## src/rtl/mult_v2_if.sv

```systemverilog
// mult_v2_if: pixel-stream bundle for the mult_v2 gain stage.
//   coe_i         per-channel coefficients, channel k at [k*COE_WIDTH +: COE_WIDTH]
//   di_i          input pixel, channel k at [k*PIXEL_WIDTH +: PIXEL_WIDTH]
//   de_i/hs_i/vs_i  data enable, line blanking, frame valid
//   do_o          gained pixel (valid only while de_o=1)
//   de_o/hs_o/vs_o  syncs delayed to line up with do_o
//   sat_cnt_o     saturated-pixel count of the last completed frame
//   sat_cnt_vld_o one-cycle pulse when sat_cnt_o updates
// master modport: the upstream/downstream side; slave modport: the gain stage.
interface mult_v2_if #(
  parameter int PIXEL_WIDTH  = 8,
  parameter int CH_COUNT     = 3,
  parameter int COE_WIDTH    = 16,
  parameter int SATCNT_WIDTH = 24
);
  logic [COE_WIDTH*CH_COUNT-1:0]   coe_i;
  logic [PIXEL_WIDTH*CH_COUNT-1:0] di_i;
  logic                            de_i;
  logic                            hs_i;
  logic                            vs_i;
  logic [PIXEL_WIDTH*CH_COUNT-1:0] do_o;
  logic                            de_o;
  logic                            hs_o;
  logic                            vs_o;
  logic [SATCNT_WIDTH-1:0]         sat_cnt_o;
  logic                            sat_cnt_vld_o;

  modport master (
    output coe_i, di_i, de_i, hs_i, vs_i,
    input  do_o, de_o, hs_o, vs_o, sat_cnt_o, sat_cnt_vld_o
  );

  modport slave (
    input  coe_i, di_i, de_i, hs_i, vs_i,
    output do_o, de_o, hs_o, vs_o, sat_cnt_o, sat_cnt_vld_o
  );
endinterface

```

## src/rtl/mult_v2.sv

```systemverilog
// mult_v2: per-channel pixel gain stage. Each channel is multiplied by its own
// unsigned fixed-point coefficient (COE_FRAC fractional bits), rounded half-up
// and saturated back to PIXEL_WIDTH. Fixed 3-cycle latency for data and syncs.
//   clk   pixel clock
//   rst   asynchronous reset, active low
//   bus   mult_v2_if.slave (coefficients, pixel stream in/out, saturation report)
// Coefficients are shadowed while vs_i=0 and frozen while vs_i=1, so a frame
// always sees one coefficient set.
// Build option: define MULT_V2_SATCNT_EN to include the per-frame saturation
// counter; otherwise sat_cnt_o and sat_cnt_vld_o are tied to 0.
module mult_v2 #(
  parameter int PIXEL_WIDTH  = 8,
  parameter int CH_COUNT     = 3,
  parameter int COE_WIDTH    = 16,
  parameter int COE_FRAC     = 10,
  parameter int SATCNT_WIDTH = 24
) (
  input logic      clk,
  input logic      rst,
  mult_v2_if.slave bus
);

  localparam int PROD_W = PIXEL_WIDTH + COE_WIDTH;
  localparam int RND_W  = PROD_W + 1;  // guard bit so the rounding add cannot wrap
  localparam logic [RND_W-1:0]     HALF  = (RND_W'(1) << COE_FRAC) >> 1;
  localparam logic [COE_WIDTH-1:0] UNITY = COE_WIDTH'(1) << COE_FRAC;

  logic [CH_COUNT-1:0][COE_WIDTH-1:0]   shadow_q;
  logic [CH_COUNT-1:0][PIXEL_WIDTH-1:0] d1_q;
  logic                                 de1_q, hs1_q, vs1_q;
  logic [CH_COUNT-1:0][PROD_W-1:0]      p2_q;
  logic                                 de2_q, hs2_q, vs2_q;
  logic [CH_COUNT-1:0][RND_W-1:0]       rnd;
  logic [CH_COUNT-1:0][PIXEL_WIDTH-1:0] do_next;
  logic [CH_COUNT-1:0]                  sat_vec;

  always_ff @(posedge clk or negedge rst) begin
    if (!rst) begin
      shadow_q <= {CH_COUNT{UNITY}};
    end else if (!bus.vs_i) begin
      shadow_q <= bus.coe_i;
    end
  end

  always_ff @(posedge clk or negedge rst) begin
    if (!rst) begin
      d1_q  <= '0;
      de1_q <= 1'b0;
      hs1_q <= 1'b0;
      vs1_q <= 1'b0;
      p2_q  <= '0;
      de2_q <= 1'b0;
      hs2_q <= 1'b0;
      vs2_q <= 1'b0;
      bus.do_o <= '0;
      bus.de_o <= 1'b0;
      bus.hs_o <= 1'b0;
      bus.vs_o <= 1'b0;
    end else begin
      d1_q  <= bus.di_i;
      de1_q <= bus.de_i;
      hs1_q <= bus.hs_i;
      vs1_q <= bus.vs_i;
      for (int k = 0; k < CH_COUNT; k++) begin
        p2_q[k] <= PROD_W'(d1_q[k]) * PROD_W'(shadow_q[k]);
      end
      de2_q <= de1_q;
      hs2_q <= hs1_q;
      vs2_q <= vs1_q;
      bus.do_o <= do_next;
      bus.de_o <= de2_q;
      bus.hs_o <= hs2_q;
      bus.vs_o <= vs2_q;
    end
  end

  always_comb begin
    rnd     = '0;
    sat_vec = '0;
    do_next = '0;
    for (int k = 0; k < CH_COUNT; k++) begin
      rnd[k]     = ({1'b0, p2_q[k]} + HALF) >> COE_FRAC;
      sat_vec[k] = |rnd[k][RND_W-1:PIXEL_WIDTH];
      do_next[k] = sat_vec[k] ? {PIXEL_WIDTH{1'b1}} : rnd[k][PIXEL_WIDTH-1:0];
    end
  end

`ifdef MULT_V2_SATCNT_EN
  logic [SATCNT_WIDTH-1:0] cnt_q;
  logic [SATCNT_WIDTH-1:0] cnt_inc;
  logic                    sat_any;
  logic                    vs_fall;

  assign sat_any = de2_q & (|sat_vec);
  assign cnt_inc = (sat_any && (cnt_q != {SATCNT_WIDTH{1'b1}})) ? cnt_q + SATCNT_WIDTH'(1) : cnt_q;
  // vs_o is the S3 vs register; it drops on the edge where vs2_q is already 0.
  assign vs_fall = bus.vs_o & ~vs2_q;

  always_ff @(posedge clk or negedge rst) begin
    if (!rst) begin
      cnt_q             <= '0;
      bus.sat_cnt_o     <= '0;
      bus.sat_cnt_vld_o <= 1'b0;
    end else begin
      bus.sat_cnt_vld_o <= vs_fall;
      if (vs_fall) begin
        // the pixel in the reporting cycle itself is included via cnt_inc
        bus.sat_cnt_o <= cnt_inc;
        cnt_q         <= '0;
      end else begin
        cnt_q <= cnt_inc;
      end
    end
  end
`else
  assign bus.sat_cnt_o     = '0;
  assign bus.sat_cnt_vld_o = 1'b0;
`endif

endmodule
```

## src/flat_wrapper.sv

```systemverilog
// flat-port wrapper written by rule: the top's interface ports become plain ports
module mult_v2_flat 
#(
  parameter int PIXEL_WIDTH  = 8,
  parameter int CH_COUNT     = 3,
  parameter int COE_WIDTH    = 16,
  parameter int COE_FRAC     = 10,
  parameter int SATCNT_WIDTH = 24
)
  (clk, rst, bus_coe_i, bus_di_i, bus_de_i, bus_hs_i, bus_vs_i, bus_do_o, bus_de_o, bus_hs_o, bus_vs_o, bus_sat_cnt_o, bus_sat_cnt_vld_o);
  mult_v2_if #(.PIXEL_WIDTH(PIXEL_WIDTH), .CH_COUNT(CH_COUNT), .COE_WIDTH(COE_WIDTH), .SATCNT_WIDTH(SATCNT_WIDTH)) bus_i ();
  input logic clk;
  input logic rst;
  input wire logic [$bits(bus_i.coe_i)-1:0] bus_coe_i;
  input wire logic [$bits(bus_i.di_i)-1:0] bus_di_i;
  input wire logic [$bits(bus_i.de_i)-1:0] bus_de_i;
  input wire logic [$bits(bus_i.hs_i)-1:0] bus_hs_i;
  input wire logic [$bits(bus_i.vs_i)-1:0] bus_vs_i;
  output wire logic [$bits(bus_i.do_o)-1:0] bus_do_o;
  output wire logic [$bits(bus_i.de_o)-1:0] bus_de_o;
  output wire logic [$bits(bus_i.hs_o)-1:0] bus_hs_o;
  output wire logic [$bits(bus_i.vs_o)-1:0] bus_vs_o;
  output wire logic [$bits(bus_i.sat_cnt_o)-1:0] bus_sat_cnt_o;
  output wire logic [$bits(bus_i.sat_cnt_vld_o)-1:0] bus_sat_cnt_vld_o;
  assign bus_i.coe_i = bus_coe_i;
  assign bus_i.di_i = bus_di_i;
  assign bus_i.de_i = bus_de_i;
  assign bus_i.hs_i = bus_hs_i;
  assign bus_i.vs_i = bus_vs_i;
  assign bus_do_o = bus_i.do_o;
  assign bus_de_o = bus_i.de_o;
  assign bus_hs_o = bus_i.hs_o;
  assign bus_vs_o = bus_i.vs_o;
  assign bus_sat_cnt_o = bus_i.sat_cnt_o;
  assign bus_sat_cnt_vld_o = bus_i.sat_cnt_vld_o;
  mult_v2 #(.PIXEL_WIDTH(PIXEL_WIDTH), .CH_COUNT(CH_COUNT), .COE_WIDTH(COE_WIDTH), .COE_FRAC(COE_FRAC), .SATCNT_WIDTH(SATCNT_WIDTH)) u_core (.clk(clk), .rst(rst), .bus(bus_i));
endmodule
```

## config.mk

```make
export PLATFORM = asap7
export DESIGN_NAME = mult_v2_flat
export DESIGN_NICKNAME = d
export VERILOG_FILES = /design/src/rtl/mult_v2_if.sv /design/src/rtl/mult_v2.sv /design/src/flat_wrapper.sv
export SDC_FILE = /design/constraint.sdc
export NUM_CORES = 1
export LEC_CHECK = 0
export BUFFER_PORTS_ARGS = -buffer_cell BUFx4_ASAP7_75t_R
export CORE_MARGIN = 1
export CORE_UTILIZATION = 56
export CORNER = BC
export DETAILED_ROUTE_END_ITERATION = 10
export PLACE_DENSITY = 0.8
export SKIP_CTS_REPAIR_TIMING = 1
export SYNTH_ARGS = -nofsm -noshare
export SYNTH_HDL_FRONTEND = slang
export SYNTH_SLANG_ARGS = --single-unit
```

## constraint.sdc

```tcl
# times in ps, capacitances in fF
create_clock -name clk -period 490 [get_ports clk]
set_input_delay 73.5 -clock clk [delete_from_list [all_inputs] [get_ports clk]]
set_output_delay 73.5 -clock clk [all_outputs]
set_load 2 [all_outputs]
```

-- Word level (Yosys, flattened, before mapping)
Index checks and enable logic that the tools add are counted.
- flip-flop bits (word level): 177
- latch bits: 0
- RAM bits: 0
- memory bits (read-only): 0
- bits of input ports: 77
- output and inout bits: 52
- logic and storage cells: 31
- memories kept: 0
- add/subtract/negate cells: 3
- multiply operators: 3
- divide/modulo/power cells: 0
- order comparisons: 0
- equal/unequal tests: 0
- shift operators: 0
- muxes and demuxes: 3
- bitwise gates (word level): 0
- reduce and logical (&&, ||, !) cells: 3
- operator list (operator ; count):
    $add A24 B10 Y25 const B ; 3
    $mul A8 B16 Y24 ; 3
    $mux W8 ; 3
    $reduce_or A7 Y1 ; 3

-- Longest topological paths before layout
Gate-level depths: netlist of the first run.
- depth after elaboration: 3
- depth in mapped cells: 21
- depth with buffers taken out: 18

-- Worst setup path before layout of the first run
Ideal clock, no wire load.
- path type: register -> register
- start point: register u_core.d1_q[20] (netlist bit)
- end point: register u_core.p2_q[70] (netlist bit)
- setup time: 14.7 ps
- arrival: 515.2 ps
- required time: 475.3 ps
- slack: -39.9 ps
- stages on the path, launching flop included: 19
- path buffers: 2
- period minus slack after synthesis: 529.9 ps
- cell sequence: DFFASRHQNx1 BUFx2 BUFx2 NOR2x1 FAx1 XOR2x2 FAx1 FAx1 OR2x2 OA211x2 AO32x1 AOI21x1 AO211x2 AO221x1 AO21x1 AND3x1 OA21x2 OA222x2 XNOR2x2
- word-level cells in the longest chain between the ends: 1
- ends and longest elaborated chain (element ; line ; source):
    start, declared ; mult_v2.sv:29 ; logic [CH_COUNT-1:0][PIXEL_WIDTH-1:0] d1_q;
    start signal, assigned ; mult_v2.sv:60 ; d1_q <= bus.di_i;
    $mul A8 B16 Y24 ; mult_v2.sv:65 ; p2_q[k] <= PROD_W'(d1_q[k]) * PROD_W'(shadow_q[k]);
    end signal, assigned by index ; mult_v2.sv:65 ;
    end, declared ; mult_v2.sv:31 ; logic [CH_COUNT-1:0][PROD_W-1:0] p2_q;
No other way between the ends.
A chain may end at the register's enable or synchronous reset.

-- Worst setup path after layout of the first run
Ends and elaborated chain as after synthesis.

==> results.yml, run 1 <==
detailed_routing:
  wire_per_inst_um: 1.68
  dr.pass1.iters: 4
  wirelength_mm: 4.18
  initialDrtViolationCount: 387
  via_count: 15600
  drtAntennaViolNets: 0
  vias_per_cell: 6.26
  drcViolationCount: 0
critical_path:
  rrSetupSlack_ps: -17
  critPathMaxFanout: 3
  crit_type: "flop to flop"
  cp_data_arrival_time_ps: 558
  r2r_start: "u_core.d1_q[20]"
  startpoint: "u_core.d1_q[20]"
  endpoint_kind: "flop"
  startpoint_type: "flop"
  cp.required_ps: 541
  rr_endpoint: "u_core.p2_q[70]"
  cp-endpoint: "u_core.p2_q[70]"
  rr_worst_depth: 17
logic_synthesis:
  netlist.area_leader.share: 0.237
  yosysWarnings: 1
  seq_area_frac_synth: 0.237
  synth_ff_type: "DFFASRHQNx1"
  ys_ff_latch: 150
  async_flop_share: 1.00
  synth_cells: 1934
  yosys-top-cells-area: "DFFASRHQNx1 24%, FAx1 20%, NOR2x1 13%, INVx1 7.5%, XNOR2x2 6.1%"
  syn_avg_cell_area_sq_um: 0.124
  yosysUniqueCellTypes: 45
  yosysTopAreaCell: "DFFASRHQNx1"
  synth.cell_area_sq_um: 240
placement:
  dp.cells: 2341
  dpl_cell_area_sq_um: 263
  port_buffers: 103
  dp_hpwl_mm: 3.44
  gp_congestion: 0.603
global_route:
  grt_pass1_wl_mm: 6.95
  grt_pass1_vias: 15100
  grt_max_degree: 74
  gr-total-overflow: 0
  grt.total_usage: 0.102
final_layout:
  syn_to_final_growth_pct: 16.4
  layout_common_cells: "409 x INVx1, 358 x NOR2x1, 236 x FAx1, 196 x BUFx3"
  finalNonFillerCells: 2486
  drive_gt1_frac: 0.311
  finish.instance_area_sq_um: 279
  utilization: 0.660
  antenna_cells: 0
  final_common_cell: "INVx1"
  layout.nets: 2634
pwr:
  p_switching_mw: 1.81
  power_switching_share: 0.404
  p_comb_frac: 0.748
  p_seq_frac: 0.151
  clock_power_share: 0.101
  power.leakage_nw: 178
  internal_power_mw: 2.67
  ir_drop_mv: 7.43
  pwr_density_cell_nw_per_um2: 16100
clock_tree:
  cts_tree: "built"
  clk_latency_ps: 68
  numClockSinks: 150
  clk_path_buf_depth: 2
  clkTransAtPathRegs_ps: 13
  cts_buffers: 17
  htree_levels: 4
  cts-root-buf: "BUFx4"
run:
  cap_violations: 0
die:
  start_util: 0.567
  die_x_um: 22.7
  ios: 129
  die_h_um: 22.7
  die_area_sq_um: 515
  coreArea_sq_um: 423
  row_count: 76
timing:
  maxSlewHeadroom: 0.507
  drv_slew: 0
  fin_crit_ps: 507
  fmaxAchievable_mhz: 1970
  clock_skew_ps: 5.77
  finalSetupViolCount: 6
  tightest_slew_ps: 158
  rsz0062_at_grt: "true"
  worst_slack_ps: -17.1
  fin_crit_sh: 1.03
  hold_violations: 0
  finalSetupTns_ps: -45.4
worst_hold_path:
  hold_depth: 1
  hp-class: "input pin to flop"
status:
  status: "complete, but fails checks"
  violations: "negative setup slack"
worst min-delay path by stage:
stage	endpoint	start	slack [ps]
final	u_core.d1_q[17]	bus_di_i[17]	8
after global routing	u_core.d1_q[19]	bus_di_i[19]	1
after CTS	u_core.d1_q[5]	bus_di_i[5]	3
after detailed placement	u_core.hs2_q	u_core.hs1_q	31
after global placement	u_core.vs2_q	u_core.vs1_q	31
after floorplan	u_core.bus.de_o	u_core.de2_q	31
power groups by stage:
stage,Clock (mW),Combinational (mW),Sequential [mW]
5_1_grt,0.476,3.50,0.685
3_3_place_gp,0,3.11,0.692
3_5_place_dp,0,3.16,0.694
6_report,0.451,3.36,0.679
2_1_floorplan,0,2.90,0.655
4_1_cts,0.460,3.17,0.685
metrics by stage:
step | power, mW | worst slack, ps | hold WS (ps)
after global placement | 3.81 | -11.0 | 31.0
after detailed placement | 3.86 | -20.5 | 31.4
after global routing | 4.66 | -33.1 | 1.22
after floorplan | 3.55 | -8.60 | 30.8
after CTS | 4.31 | -25.3 | 2.70
final | 4.49 | -17.1 | 8.36
worst max-delay path, cell delays in order (launching register included):
cell and delay [ps]:
DFFASRHQNx1 53, BUFx6f 20, NOR2x2 8, FAx1 44, XOR2x2 31, FAx1 44, FAx1 50, OR2x2 22
OA211x2 26, AO32x1 27, AOI21x1 14, AO211x2 22, AO221x1 23, AO21x1 17, AND3x1 21, OA21x2 18
OA222x2 26, XNOR2x2 20
sequential cells by signal, summed over array words and instances, names as in the netlist, 24 cells and up:
signal           count
u_core.d1_q         24
u_core.p2_q         45
u_core.shadow_q     48
u_core.bus.do_o     24
synth_stat cells (all sizes together), types with 36 or more instances:
master,count
INV,410
NOR2,364
FA,236
DFFASRHQN,150
BUF,133
NAND2,96
XNOR2,93
OR2,72
OAI21,62
XOR2,60
MAJ,56
AO21,39
OA21,36
routing by layer:
layer / vias up / wire length (um) / GRT usage
M7: - / 0 / 0
M6: 0 / 0 / 0
M5: 0 / 95 / 0.0233
M4: 105 / 397 / 0.0304
M3: 780 / 2400 / 0.231
M2: 8918 / 1280 / 0.211
M1: 5754 / - / -
layout make-up:
class                      count  area, sq um
inverter                     410         18.0
tie                          175         7.65
clock buffer                  21         4.14
clock inverter                11         1.02
fill                        2059          144
tap                          152         4.43
timing repair buffer         328         31.9
multi-input combinational   1239          155
sequential                   150         56.9
kinds of logic (layout without fill, tap and decap cells):
logic type               count (synthesis)  in the layout  share of synthesized area
other                                    2            175                   0.000365
AND/OR/NAND/NOR                        617            617                      0.227
flip-flops                             150            150                      0.237
AO/OA/AOI/OAI                          177            177                     0.0847
XOR/XNOR                               153            153                      0.102
adder cells (fa/ha/maj)                292            292                      0.231
buffers and inverters                  543            770                      0.117
Note: power is estimated with default switching activity, not from simulation.
==> inputs of run 2 (changes only) <==
--- a/config.mk
+++ b/config.mk
@@ -7,10 +7,10 @@
 export LEC_CHECK = 0
 export BUFFER_PORTS_ARGS = -buffer_cell BUFx4_ASAP7_75t_R
 export CORE_MARGIN = 1
-export CORE_UTILIZATION = 56
+export CORE_UTILIZATION = 45
 export CORNER = BC
 export DETAILED_ROUTE_END_ITERATION = 10
-export PLACE_DENSITY = 0.8
+export PLACE_DENSITY = 0.67
 export SKIP_CTS_REPAIR_TIMING = 1
 export SYNTH_ARGS = -nofsm -noshare
 export SYNTH_HDL_FRONTEND = slang
==> run 2 against run 1 <==
The flow still finishes with violations (negative setup slack). Count of clock-buffer cells in the layout shrank 1. Hold slack gained 5.2 ps. Flip-flop and latch count stayed put. Critical path type unchanged. Largest cell class unchanged. Highest routed layer unchanged.
==> results.yml, run 2 (synthesized netlist as in run 1, its figures left out) <==
global_route:
  use_m4: 0.0249
  grt_pass1_vias: 15200
  m3_usage: 0.186
  gr-total-overflow: 0
  grt_pass1_wl_mm: 7.11
  top_usage_layer: "M3"
  grt.total_usage: 0.0851
  grt_use_m2: 0.181
  grt_max_degree: 71
timing:
  tightest_slew_ps: 205
  clock_skew_ps: 6.00
  fin_crit_sh: 1.04
  finalSetupTns_ps: -56.5
  hold_violations: 0
  finalSetupViolCount: 8
  maxSlewHeadroom: 0.358
  drv_slew: 0
  worst_slack_ps: -18.5
  fmaxAchievable_mhz: 1970
  rsz0062_at_grt: "true"
  fin_crit_ps: 509
  whs_ps: 13.5
status:
  status: "complete, but fails checks"
  violations: "negative setup slack"
die:
  die_x_um: 25.1
  coreArea_sq_um: 529
  row_count: 85
  start_util: 0.453
  ios: 129
  die_area_sq_um: 629
  die_h_um: 25.1
final_layout:
  layout.nets: 2591
  finalNonFillerCells: 2461
  layout_common_cells: "409 x INVx1, 361 x NOR2x1, 236 x FAx1, 161 x BUFx3"
  antenna_cells: 0
  reg.largest.list: "u_core.shadow_q x48, u_core.p2_q x45"
  drive_gt1_frac: 0.297
  syn_to_final_growth_pct: 15.6
  final_common_cell: "INVx1"
  largest_register_ffs: 48
  top_register: "u_core.shadow_q"
placement:
  dp.cells: 2365
  dp_hpwl_mm: 3.53
  gp_congestion: 0.585
  preCtsSetupSlack_ps: -14.6
  port_buffers: 103
detailed_routing:
  vias_per_cell: 6.16
  wl_m2_mm: 1.43
  dr.pass1.iters: 4
  drcViolationCount: 0
  via_count: 15200
  initialDrtViolationCount: 311
  wire_per_inst_um: 1.70
  wirelength_mm: 4.17
  wl_m3_mm: 2.30
  drtAntennaViolNets: 0
  m4_length_um: 352
clock_tree:
  cts-root-buf: "BUFx8"
  clk_path_buf_depth: 2
  cts_buffers: 17
  clk_latency_ps: 63
  cts_tree: "built"
  numClockSinks: 150
  htree_levels: 4
  clkTransAtPathRegs_ps: 12
critical_path:
  cp_data_arrival_time_ps: 553
  startpoint_type: "flop"
  crit_type: "flop to flop"
  rrSetupSlack_ps: -19
  endpoint_kind: "flop"
  cp.required_ps: 535
  critPathMaxFanout: 3
run:
  cap_violations: 0
pwr:
  power.leakage_nw: 177
  ir_drop_mv: 4.71
  pwr_density_cell_nw_per_um2: 16600
worst_hold_path:
  hp-class: "input pin to flop"
[run 2: changes by cell type in the layout (fill, tap and decap cells not counted), moves of 2 or more]
cell / previous run / this run
BUFx3: 196 / 161
BUFx10: 16 / 0
BUFx16f: 1 / 16
BUFx6f: 26 / 21
INVx4: 1 / 6
INVx5: 7 / 3
NOR2x1: 358 / 361
NOR2x2: 6 / 3
BUFx2: 3 / 1
[run 2: final timing paths]
| path | depth (start not counted) | from | end |
|---|---|---|---|
| worst min-delay path | 1 | bus_di_i[14] | u_core.d1_q[14] |
| worst max register to register | 17 | u_core.shadow_q[34] | u_core.p2_q[70] |
| min in group asynchronous | 1 | rst | u_core.bus.do_o[2] |
| worst max-delay path | 17 | u_core.shadow_q[34] | u_core.p2_q[70] |
| worst min register to register | 1 | u_core.vs2_q | u_core.bus.vs_o |
| max in group asynchronous | 2 | rst | u_core.shadow_q[36] |
[run 2: critical path: stages (launching register included)]
cell and delay, ps:
DFFASRHQNx1 48, BUFx3 19, NOR2x2 9, FAx1 45, XOR2x2 34, FAx1 45, FAx1 54, OR2x2 22
OA211x2 26, AO32x1 27, AOI21x1 14, AO211x2 22, AO221x1 23, AO21x1 17, AND3x1 21, OA21x2 18
OA222x2 26, XNOR2x2 21
[run 2: power by group]
| group | total (mW) | internal [mW] | switching [mW] |
|---|---|---|---|
| logic | 3.33 | 1.82 | 1.51 |
| clock network | 0.586 | 0.357 | 0.228 |
| registers | 0.682 | 0.596 | 0.0859 |
| total | 4.60 | 2.77 | 1.83 |
[run 2: per-stage QoR]
stage | total power [mW] | util | cell area, sq um
floorplan | 3.55 | - | 248
global placement | 3.85 | 0.499 | 264
global route | 4.78 | 0.524 | 277
CTS | 4.47 | 0.512 | 271
detailed placement | 3.88 | 0.499 | 264
finish | 4.60 | 0.524 | 277
[run 2: area by class of cell]
type,instances,area [sq um]
timing repair buffer,285,27.7
inverter,410,18.0
clock inverter,12,1.30
multi-input combinational,1239,155
clock buffer,20,5.85
fill,2706,252
tap,170,4.96
tie,175,7.65
sequential,150,56.9
[run 2: per-layer routing]
layer | share of wire | vias to the layer above
M6 | 0 | 0
M2 | 0.34 | 8754
M4 | 0.084 | 91
M5 | 0.022 | 0
M7 | 0 | -
M1 | - | 5664
M3 | 0.55 | 658
==> inputs of run 3 (changes only) <==
--- a/config.mk
+++ b/config.mk
@@ -6,11 +6,11 @@
 export NUM_CORES = 1
 export LEC_CHECK = 0
 export BUFFER_PORTS_ARGS = -buffer_cell BUFx4_ASAP7_75t_R
-export CORE_MARGIN = 1
 export CORE_UTILIZATION = 45
 export CORNER = BC
 export DETAILED_ROUTE_END_ITERATION = 10
 export PLACE_DENSITY = 0.67
+export RECOVER_POWER = 25
 export SKIP_CTS_REPAIR_TIMING = 1
 export SYNTH_ARGS = -nofsm -noshare
 export SYNTH_HDL_FRONTEND = slang
==> run 3 against run 2 <==
The run still ends with negative setup slack unresolved. Clock power about the same. Wire length did not move. Hold slack did not move. Utilization about the same. Flip-flop and latch count is the same. Critical endpoint unchanged. Highest routed layer unchanged.
==> results.yml, run 3 (synthesized netlist as in run 1, its figures left out) <==
pwr:
  power.leakage_nw: 177
  total_power_mw: 4.60
  pwr_density_cell_nw_per_um2: 16600
  ir_drop_mv: 4.71
detailed_routing:
  m4_length_um: 352
  wirelength_mm: 4.17
  dr.pass1.iters: 4
  wl_m2_mm: 1.43
  wl_m3_mm: 2.30
  vias_per_cell: 6.16
  via_count: 15200
  wire_per_inst_um: 1.70
  drtAntennaViolNets: 0
  drcViolationCount: 0
  initialDrtViolationCount: 311
die:
  die_h_um: 25.1
  coreArea_sq_um: 529
  row_count: 85
  die_x_um: 25.1
  ios: 129
  die_area_sq_um: 629
  start_util: 0.453
critical_path:
  cp_data_arrival_time_ps: 553
  r2r_start: "u_core.shadow_q[34]"
  critPathMaxFanout: 3
  cp.required_ps: 535
  startpoint_type: "flop"
  endpoint_kind: "flop"
  crit_type: "flop to flop"
  startpoint: "u_core.shadow_q[34]"
timing:
  clock_skew_ps: 6.00
  whs_ps: 13.5
  finalSetupTns_ps: -56.5
  drv_slew: 0
  finalSetupViolCount: 8
  fmaxAchievable_mhz: 1970
  maxSlewHeadroom: 0.0926
  fin_crit_sh: 1.04
  rsz0062_at_grt: "true"
  fin_crit_ps: 509
  worst_slack_ps: -18.5
  tightest_slew_ps: 290
  hold_violations: 0
clock_tree:
  cts_tree: "built"
  clkTransAtPathRegs_ps: 12
  cts_buffers: 17
  htree_levels: 4
  cts-root-buf: "BUFx8"
  numClockSinks: 150
  clk_path_buf_depth: 2
  clk_latency_ps: 63
final_layout:
  largest_register_ffs: 48
  top_register: "u_core.shadow_q"
  reg.largest.list: "u_core.shadow_q x48, u_core.p2_q x45"
  layout.nets: 2591
  utilization: 0.524
  drive_gt1_frac: 0.297
  finalNonFillerCells: 2461
  syn_to_final_growth_pct: 15.5
  antenna_cells: 0
  final_common_cell: "INVx1"
  layout_common_cells: "409 x INVx1, 361 x NOR2x1, 236 x FAx1, 161 x BUFx3"
global_route:
  gr-total-overflow: 0
  grt_pass1_wl_mm: 7.11
  grt.total_usage: 0.0851
  grt_pass1_vias: 15200
  grt_max_degree: 71
worst_hold_path:
  hp-class: "input pin to flop"
  holdCritStartpoint: "bus_di_i[14]"
status:
  status: "complete, but fails checks"
  violations: "negative setup slack"
run:
  cap_violations: 0
placement:
  dp_hpwl_mm: 3.53
  gp_congestion: 0.585
  port_buffers: 103
  dp.cells: 2365
==> run 3: cell count changes in the layout (fill, tap and decap cells not counted) <==
cell,delta
BUFx4,-2
BUFx2,+2
==> run 3: layer usage <==
metal  share of wire  track usage  vias up
M1                 -            -     5664
M6                 0            0        0
M3              0.55        0.186      658
M2              0.34        0.181     8754
M4             0.084       0.0249       91
M7                 0            0        -
M5             0.022       0.0207        0
==> run 3: worst paths after layout <==
path | slack [ps] | depth (start not counted) | endpoint
setup / recovery | -19 | 17 | u_core.p2_q[70]
hold / removal | 14 | 1 | u_core.d1_q[14]
setup reg to reg | -19 | 17 | u_core.p2_q[70]
hold reg to reg | 29 | 1 | u_core.bus.vs_o
max in group asynchronous | 307 | 2 | u_core.shadow_q[36]
min in group asynchronous | 46 | 1 | u_core.bus.do_o[2]
==> run 3: worst max-delay path, cell delays in order, from the launching register on <==
cell,delay (ps)
DFFASRHQNx1,48
BUFx3,19
NOR2x2,9
FAx1,45
XOR2x2,34
FAx1,45
FAx1,54
OR2x2,22
OA211x2,26
AO32x1,27
AOI21x1,14
AO211x2,22
AO221x1,23
AO21x1,17
AND3x1,21
OA21x2,18
OA222x2,26
XNOR2x2,21
==> run 3: stage by stage <==
step                      area (sq um)  setup WS (ps)
final                              277          -18.5
after global routing               277          -34.5
after CTS                          271          -21.9
after detailed placement           264          -14.6
after global placement             264          -9.70
after floorplan                    248          -8.60
==> run 3: area by class of cell <==
class / instances / area [sq um]
fillers: 2708 / 252
multi-input cells: 1239 / 155
flip-flops and latches: 150 / 56.9
repair buffers: 285 / 27.6
inverters: 410 / 18.0
tie cells: 175 / 7.65
clock buffers: 20 / 5.85
well taps: 170 / 4.96
clock inverters: 12 / 1.30
==> run 3: power breakdown <==
group | switching, mW | internal, mW
combinational | 1.51 | 1.82
clock | 0.228 | 0.357
sequential | 0.0859 | 0.597
